### src/rtl/counter_share_pkg.sv
// Shared types and sizing for the counter-sharing arbiter.
package counter_share_pkg;

  localparam int unsigned NREQ_DEF = 4;
  localparam int unsigned W_DEF    = 3;
  localparam int unsigned PTR_W    = $clog2(NREQ_DEF);

  typedef enum logic [1:0] {
    ST_IDLE = 2'd0,
    ST_RUN  = 2'd1,
    ST_DONE = 2'd2
  } state_t;

endpackage

### src/rtl/rr_pick.sv
// Combinational round-robin picker: first set request at or above the pointer, wrapping.
module rr_pick
  import counter_share_pkg::*;
#(
  parameter int unsigned NREQ = NREQ_DEF,
  parameter int unsigned PW   = PTR_W
) (
  input  logic [NREQ-1:0] i_req,
  input  logic [PW-1:0]   i_ptr,
  output logic [NREQ-1:0] o_onehot,
  output logic [PW-1:0]   o_idx,
  output logic            o_valid
);

  logic        w_found;
  int unsigned w_pos;

  always_comb begin
    o_onehot = '0;
    o_idx    = '0;
    o_valid  = |i_req;
    w_found  = 1'b0;
    w_pos    = 0;
    for (int unsigned k = 0; k < NREQ; k++) begin
      w_pos = (32'(i_ptr) + k) % NREQ;
      if (!w_found && i_req[w_pos]) begin
        w_found         = 1'b1;
        o_onehot[w_pos] = 1'b1;
        o_idx           = PW'(w_pos);
      end
    end
  end

endmodule

### src/rtl/counter_share_arb.sv
// Round-robin arbiter sharing one up-counter engine between NREQ requesters.
// Each grant counts 0..len of the owner, pulses done, then re-arbitrates.
module counter_share_arb
  import counter_share_pkg::*;
#(
  parameter int unsigned NREQ = NREQ_DEF,
  parameter int unsigned W    = W_DEF
) (
  input  logic              clk,
  input  logic              res,
  input  logic [NREQ-1:0]   req,
  input  logic [NREQ*W-1:0] len,
  output logic [NREQ-1:0]   gnt,
  output logic [NREQ-1:0]   done,
  output logic [W-1:0]      cnt,
  output logic              busy
);

  localparam int unsigned PW = $clog2(NREQ);

  state_t          r_state, w_state_n;
  logic [NREQ-1:0] r_gnt,   w_gnt_n;
  logic [NREQ-1:0] r_done,  w_done_n;
  logic [W-1:0]    r_cnt,   w_cnt_n;
  logic [W-1:0]    r_len,   w_len_n;
  logic [PW-1:0]   r_ptr,   w_ptr_n;
  logic [PW-1:0]   r_idx,   w_idx_n;
  logic            r_busy,  w_busy_n;

  logic [NREQ-1:0] w_pick_oh;
  logic [PW-1:0]   w_pick_idx;
  logic            w_pick_valid;
  logic [PW-1:0]   w_ptr_inc;

  rr_pick #(.NREQ(NREQ), .PW(PW)) u_pick (
    .i_req   (req),
    .i_ptr   (r_ptr),
    .o_onehot(w_pick_oh),
    .o_idx   (w_pick_idx),
    .o_valid (w_pick_valid)
  );

  // Pointer moves past the owner so other pending requesters win next.
  assign w_ptr_inc = (r_idx == PW'(NREQ - 1)) ? '0 : r_idx + PW'(1);

  always_ff @(posedge clk or posedge res) begin
    if (res) begin
      r_state <= ST_IDLE;
      r_gnt   <= '0;
      r_done  <= '0;
      r_cnt   <= '0;
      r_len   <= '0;
      r_ptr   <= '0;
      r_idx   <= '0;
      r_busy  <= 1'b0;
    end else begin
      r_state <= w_state_n;
      r_gnt   <= w_gnt_n;
      r_done  <= w_done_n;
      r_cnt   <= w_cnt_n;
      r_len   <= w_len_n;
      r_ptr   <= w_ptr_n;
      r_idx   <= w_idx_n;
      r_busy  <= w_busy_n;
    end
  end

  always_comb begin
    w_state_n = r_state;
    w_gnt_n   = r_gnt;
    w_done_n  = '0;
    w_cnt_n   = r_cnt;
    w_len_n   = r_len;
    w_ptr_n   = r_ptr;
    w_idx_n   = r_idx;
    unique case (r_state)
      ST_IDLE: begin
        w_gnt_n = '0;
        w_cnt_n = '0;
        if (w_pick_valid) begin
          w_state_n = ST_RUN;
          w_gnt_n   = w_pick_oh;
          w_idx_n   = w_pick_idx;
          w_len_n   = len[W*32'(w_pick_idx) +: W];
        end
      end
      ST_RUN: begin
        // Abort takes priority over the terminal test.
        if (!req[r_idx]) begin
          w_state_n = ST_IDLE;
          w_gnt_n   = '0;
          w_cnt_n   = '0;
          w_ptr_n   = w_ptr_inc;
        end else if (r_cnt == r_len) begin
          w_state_n = ST_DONE;
          w_gnt_n   = '0;
          w_done_n  = r_gnt;
          w_ptr_n   = w_ptr_inc;
        end else begin
          w_cnt_n = r_cnt + W'(1);
        end
      end
      ST_DONE: begin
        w_state_n = ST_IDLE;
        w_gnt_n   = '0;
        w_cnt_n   = '0;
      end
      default: begin
        w_state_n = ST_IDLE;
        w_gnt_n   = '0;
        w_cnt_n   = '0;
      end
    endcase
    w_busy_n = (w_state_n != ST_IDLE);
  end

  assign gnt  = r_gnt;
  assign done = r_done;
  assign cnt  = r_cnt;
  assign busy = r_busy;

endmodule

### config.mk
export PLATFORM = ihp-sg13g2
export DESIGN_NAME = counter_share_arb
export DESIGN_NICKNAME = d
export VERILOG_FILES = /design/src/rtl/counter_share_pkg.sv /design/src/rtl/rr_pick.sv /design/src/rtl/counter_share_arb.sv
export SDC_FILE = /design/constraint.sdc
export NUM_CORES = 1
export LEC_CHECK = 0
export ABC_AREA = 1
export BUFFER_PORTS_ARGS = -buffer_cell sg13g2_buf_2
export CAP_MARGIN = 15
export CORE_AREA = 24 24 89 92
export CTS_CLUSTER_DIAMETER = 50
export DETAILED_ROUTE_END_ITERATION = 6
export DIE_AREA = 0 0 113 116
export PLACE_DENSITY = 0.85
export SLEW_MARGIN = 40
export SYNTH_ARGS = -nofsm -noshare
export SYNTH_HDL_FRONTEND = slang
export SYNTH_SLANG_ARGS = --single-unit
### constraint.sdc
create_clock -name clk -period 2 [get_ports clk]
set_input_delay 0.1 -clock clk [delete_from_list [all_inputs] [get_ports clk]]
set_output_delay 0.1 -clock clk [all_outputs]
set_load 0.02 [all_outputs]
==> results of run 1 <==
worst max-delay path by stage:
stage	start	to	slack, ps	depth (start not counted)
after floorplan	r_ptr[0]	r_len[0]	760	12
after global placement	r_ptr[0]	r_len[1]	470	14
after detailed placement	r_ptr[0]	r_len[0]	350	14
after CTS	r_ptr[0]	r_len[1]	320	14
after global routing	r_ptr[0]	r_len[0]	110	14
final	r_ptr[0]	r_len[0]	310	14
final cells by class:
type                       instances  area [um2]  area share (%)
multi-input combinational        138        1203           43.73
sequential                        21        1029           37.40
timing repair buffer              36       313.9           11.41
inverter                          25       143.3           5.211
clock buffer                       5       45.36           1.649
clock inverter                     3       16.33          0.5937
registers in the layout (all words and copies together) (netlist names):
register / flops
done: 4
r_state: 2
r_idx: 2
r_len: 3
r_ptr: 2
gnt: 4
cnt: 3
busy: 1
stage by stage:
step | total power, mW | hold slack, ps
2_1_floorplan | 1.641 | 279.6
3_3_place_gp | 1.781 | 278.8
3_5_place_dp | 1.841 | 286.0
4_1_cts | 1.984 | 238.6
5_1_grt | 2.143 | 229.3
6_report | 1.979 | 247.7
cell families (layout without fill, tap and decap cells):
logic type	count (synthesis)	after routing	synth area share [%]
muxes	1	1	0.7402
AOI/OAI and AO/OA	19	19	7.032
buffers and inverters	28	69	8.956
and+or+nand+nor	110	110	36.57
DFF	21	21	41.97
xor gates and xnor gates	8	8	4.737
routing by layer:
metal,part of all wire [%],vias up,global-route usage (%)
Metal4,5.0,0,0
Metal2,55,547,13.89
Metal5,0,-,0
Metal1,-,686,-
Metal3,40,51,7.559
worst reg2reg max path: stages (launching register included):
cell and delay [ps]:
dfrbpq_1 290, buf_1 190, nor2_1 90, nor3_1 170, nor2_1 100, nand2_2 60
nand2_1 60, nand2_2 50, buf_1 150, nand2_2 130, nand2b_1 70, nand3_1 80
nand2_1 50, nand2_1 50, nand2_1 40
power breakdown:
group	internal (mW)	total [mW]	switching, mW
registers	0.780	0.855	0.0745
logic	0.354	0.980	0.625
clock network	0.0545	0.145	0.0901
cells in the final DEF, fill, tap and decap left out, drive strengths merged:
master,instances
nand2,58
buf,41
inv,28
dfrbpq,21
nand3,20
nor2,20
o21ai,13
xnor2,6
a21oi,6
nand2b,4
nor2b,3
nor3,3
xor2,2
or4,1
mux2,1
nand4,1
==> impl_metrics.json, run 1 <==
{
  "status": "finished clean",
  "crit_type": "flop to flop",
  "rsz0062_at_grt": "no",
  "cts_buffer_depth": 2,
  "slew-limit-headroom_pct": 87.71,
  "dr_total_vias": 1284,
  "required_ps": 2080,
  "p_per_area_mw_per_mm2": 719.5,
  "routabilityCongestion": 0.5526,
  "core.rowCount": 17,
  "cap_viol_max_count": 0,
  "fin_nets": 245,
  "grt_max_degree": 9,
  "worst_setup_path_start_kind": "flop",
  "ys_seq_elements": 21,
  "first_pass_iters": 4,
  "path_common_cell": "nand2_1",
  "placed_cells": 220,
  "fanout_violations": 0,
  "diodes": 0,
  "wirelength_mm": 4.788,
  "fill_cells": 241,
  "postCtsSetupBuffers": 0,
  "final_area_mm2": 0.002751,
  "setup_violations": 0,
  "wl_metal2_mm": 2.627,
  "postRouteAntennaNets": 0,
  "pre_cts_ws_ps": 353.9,
  "finalCriticalPeriod_ps": 1693,
  "yosys-top-cells-count": "50 x nand2_1, 23 x inv_1, 21 x dfrbpq_1, 20 x nand3_1, 19 x nor2_1",
  "rr_startpoint": "r_ptr[0]",
  "cts_buffers": 5,
  "num_io_pins": 30,
  "synth_most_common_cell": "nand2_1",
  "grt_pass1_vias": 1270,
  "hold_violations": 0,
  "metal4_wirelength_um": 241,
  "synth_warnings": 1,
  "dpl_cell_area_mm2": 0.002689,
  "ir_drop_mv": 7.983,
  "skew_ps": 5.253,
  "syn_nets": 205,
  "worstSkewPairLatency_ps": 190,
  "routedWlPerCell_um": 21.00,
  "ff2ff_setup_slack_ps": 310,
  "avgViaCountPerCell": 5.632,
  "ys_types": 22,
  "area_growth_pct": 12.21,
  "drt_iter0_drc": 127,
  "ctsResizeCount": 0,
  "die_area_mm2": 0.01311,
  "routed-wl-metal3_mm": 1.919,
  "grt_overflow": 0,
  "dp_hpwl_mm": 4.014,
  "yosys_most_used_dff": "dfrbpq_1",
  "max_stage_delay_ps": 290,
  "drv_slew": 0,
  "hold_buffers": 0,
  "critical-path-top-delay-family": "simple AND/OR/NAND/NOR gates",
  "worstHoldStart": "len[10]",
  "cts_root_buffer": "buf_2",
  "die_w_um": 113,
  "post-route-util_pct": 66.06,
  "cts_tree": "built",
  "syn_area_mm2": 0.002451,
  "die_h_um": 116,
  "worstMarginPinSlew_ps": 308.1,
  "synth.largest_area_cell": "dfrbpq_1",
  "netlist.area_leader.share_pct": 41.97,
  "arrival_ps": 1770,
  "cp_max_fo": 7,
  "leakage_nw": 96.24,
  "syn_inst": 187,
  "h-tree-depth": 2,
  "layout_worst_path_cycle_share_pct": 84.67,
  "layout_setup_ws_ps": 306.6,
  "fmax_ghz": 0.5905,
  "final_cells": 228,
  "crit_chain": "buf_1 -> nor2_1 -> nor3_1 -> nor2_1 -> nand2_2 -> nand2_1 -> nand2_2 -> buf_1 -> nand2_2 -> nand2b_1 -> nand3_1 -> nand2_1 -> nand2_1 -> nand2_1",
  "rr_worst_depth": 14,
  "min_to": "r_len[1]",
  "min_path_type": "input pin to flop",
  "initial_core_util_pct": 58.87,
  "ys_seq_area_share_pct": 41.97,
  "cp.buffers_inverters": 2,
  "port_buffers": 29,
  "yosys-top-cells-area": "dfrbpq_1 42%, nand2_1 15%, nand3_1 7.4%, nor2_1 5.6%, inv_1 5.1%",
  "drcViolationCount": 0,
  "core_mm2": 0.004164,
  "antenna_found_initial": 0,
  "cpMaxStageDelayCell": "dfrbpq_1",
  "rr_endpoint": "r_len[0]",
  "clk_pin_slew_ps": 70,
  "grt_first_pass_wirelength_mm": 7.725,
  "clock_sinks": 21,
  "whs_path_depth": 6,
  "end_kind": "flop",
  "setup_tns_ps": 0,
  "nWellTaps": 0,
  "drive_gt1_share_pct": 19.74,
  "grt.total_usage_pct": 5.210,
  "synth.avg_cell_area_um2": 13.11
}
Note: power is estimated with default switching activity, not from simulation.
==> run 2, diff against run 1 <==
- ABC_AREA: 1 -> 0
- CORE_AREA: 24 24 89 92 -> 24 24 92 95
- DIE_AREA: 0 0 113 116 -> 0 0 116 119
- PLACE_DENSITY: 0.85 -> 0.75
- clock period: 2 -> 1.37 ns (I/O delays scaled with it)
==> run 2 against run 1 <==
  * Via count decreased by 25%
  * Register-to-register slack got worse by 110 ps
  * Critical path depth decreased by 9
  * Count of clock-buffer cells in the layout unchanged
  * Clock skew increased by 9.4 ps
  * Hold slack got worse by 160 ps
  * Die area increased by 5.3%
  * Setup slack got worse by 110 ps
  * Sequential power increased by 42%
  * Synthesized cell count decreased by 29%
  * Routed wire length decreased by 19%
  * Largest power group is now sequential cells
==> impl_metrics.json, run 2 <==
{
  "worst_setup_path_start_kind": "flop",
  "syn_inst": 132,
  "arrival_ps": 1240,
  "routedWlPerCell_um": 22.74,
  "setup.worst_path.start": "r_ptr[1]",
  "diodes": 0,
  "clockPowerShare_pct": 9.5,
  "ys_seq_area_share_pct": 47.45,
  "slew-limit-headroom_pct": 90.26,
  "ys_seq_elements": 21,
  "avgViaCountPerCell": 5.649,
  "syn_nets": 150,
  "fmax_ghz": 0.8487,
  "grt_overflow": 0,
  "switching_share_pct": 30.27,
  "required_ps": 1430,
  "cp.buffers_inverters": 0,
  "num_io_pins": 30,
  "crit_type": "flop to flop",
  "yosys_most_used_dff": "dfrbpq_1",
  "die_h_um": 119,
  "synth.avg_cell_area_um2": 16.43,
  "cpMaxStageDelayCell": "dfrbpq_1",
  "synth.largest_area_cell": "dfrbpq_1",
  "fin_nets": 188,
  "cts_buffers": 5,
  "hold_buffers": 0,
  "routabilityCongestion": 0.5427,
  "ir_drop_mv": 4.514,
  "dr_total_vias": 966,
  "hold_violations": 0,
  "grt_max_degree": 9,
  "clk_pin_slew_ps": 70,
  "p_per_area_mw_per_mm2": 904.2,
  "worstSkewPairLatency_ps": 200,
  "yosys-top-cells-count": "21 x dfrbpq_1, 14 x o21ai_1, 12 x nand2_1, 11 x inv_1",
  "intPower_mw": 1.526,
  "rsz0062_at_grt": "no",
  "h-tree-depth": 2,
  "layout_common_cells": "34 x buf_2, 21 x dfrbpq_1, 14 x inv_1, 14 x o21ai_1, 12 x nand2_1",
  "postRouteAntennaNets": 0,
  "postCtsSetupBuffers": 0,
  "area_growth_pct": 11.63,
  "die_area_mm2": 0.01380,
  "cts_buffer_depth": 2,
  "post-route-util_pct": 52.56,
  "wirelength_mm": 3.888,
  "leakage_nw": 145.0,
  "drive_gt1_share_pct": 21.64,
  "setup_tns_ps": 0,
  "grt_pass1_vias": 983,
  "netlist.area_leader.share_pct": 47.45,
  "layout_commonest_cell": "buf_2",
  "die_w_um": 116,
  "core_mm2": 0.004605,
  "skew_ps": 14.66,
  "synth_warnings": 1,
  "drt_iter0_drc": 69,
  "grt.total_usage_pct": 4.079,
  "critical-path-top-delay-family": "simple AND/OR/NAND/NOR gates",
  "first_pass_iters": 4,
  "drcViolationCount": 0,
  "max_stage_delay_ps": 260,
  "ctsResizeCount": 0,
  "cts_root_buffer": "buf_2",
  "cap_viol_max_count": 0,
  "cts_tree": "built",
  "fanout_violations": 0,
  "antenna_found_initial": 0,
  "clock_sinks": 21,
  "rr_startpoint": "r_ptr[1]",
  "syn_area_mm2": 0.002168,
  "min_path_type": "input pin to flop",
  "finalCriticalPeriod_ps": 1178,
  "initial_core_util_pct": 47.08,
  "synth_most_common_cell": "dfrbpq_1",
  "crit_chain": "or2_1 -> or2_1 -> nand3_1 -> a221oi_1 -> a221oi_1",
  "core.rowCount": 18,
  "port_buffers": 29,
  "comb_power_share_pct": 35.3,
  "drv_slew": 0,
  "end_kind": "flop",
  "grt_first_pass_wirelength_mm": 6.213,
  "layout_worst_path_cycle_share_pct": 86.01,
  "yosys-top-cells-area": "dfrbpq_1 47%, o21ai_1 5.9%, a221oi_1 4.0%, nand2_1 4.0%, buf_4 3.3%",
  "status": "finished clean",
  "nWellTaps": 0,
  "switching_power_mw": 0.6623,
  "worstMarginPinSlew_ps": 244.3,
  "worstHoldStart": "req[2]",
  "cp_max_fo": 7,
  "setup_violations": 0,
  "dp_hpwl_mm": 3.208,
  "ys_types": 26,
  "pwr-share-seq_pct": 55.2
}
## run 2: changes by cell type in the layout (fill, tap and decap cells not counted), moves of 2 or more
cell / previous run / this run
a221oi_1: 0 / 6
a22oi_1: 0 / 4
and2_1: 0 / 7
buf_1: 7 / 11
inv_1: 26 / 14
nand2_1: 50 / 12
nand2_2: 8 / 0
nand3_1: 20 / 6
nand3b_1: 0 / 3
nor2_1: 19 / 7
or2_1: 0 / 4
xnor2_1: 6 / 4
## run 2: final timing paths
path,to,slack [ps],cells after the start
setup / recovery,r_len[2],190,5
hold / removal,gnt[2],90,3
setup reg to reg,r_len[2],190,5
hold reg to reg,done[0],310,2
max in group asynchronous,r_len[2],870,3
min in group asynchronous,busy,200,2
## run 2: kinds of logic (layout without fill, tap and decap cells)
group	Yosys count	in the layout	synth area share [%]
DFF	21	21	47.45
AOI/OAI and AO/OA	31	31	14.97
xor gates and xnor gates	7	7	4.687
and+or+nand+nor	52	52	21.34
buffers and inverters	20	59	9.791
muxes	1	1	1.757
## run 2: worst register-to-register path, stage by stage, from the launching register on
cell and delay [ps]:
dfrbpq_1 260, or2_1 120, or2_1 140, nand3_1 250, a221oi_1 210, a221oi_1 60
## run 2: cell type report
| cell class | instances | area, um2 |
|---|---|---|
| Fill cell | 286 | 2185 |
| Inverter | 11 | 59.88 |
| Sequential cell | 21 | 1029 |
| Clock buffer | 5 | 45.36 |
| Multi-Input combinational cell | 91 | 927.2 |
| Timing Repair Buffer | 40 | 342.9 |
| Clock inverter | 3 | 16.33 |
## run 2: power groups by stage
stage	clock, mW	combinational (mW)	sequential (mW)
after floorplan	0	0.634	1.25
after global placement	0	0.765	1.22
after detailed placement	0	0.773	1.23
after CTS	0.212	0.778	1.21
after global routing	0.240	0.874	1.23
final	0.208	0.773	1.21
## run 2: routing by layer
layer / global-route usage [%] / wire length [um] / vias to the layer above
Metal3: 6.916 / 1944 / 16
Metal2: 9.759 / 1899 / 407
Metal1: - / - / 543
Metal5: 0 / 0 / -
Metal4: 0 / 44 / 0
## run 2: per-stage QoR
stage          total power, mW  hold WS, ps  instance area (um2)  worst slack, ps  cells
6_report                 2.188        90.39                 2420            191.7    171
4_1_cts                  2.202        81.44                 2420            213.0    171
5_1_grt                  2.340        91.44                 2420            109.7    171
3_3_place_gp             1.984        286.3                 2359            306.4    163
3_5_place_dp             2.002        284.5                 2359            235.5    163
2_1_floorplan            1.886        167.3                 2168            403.5    132
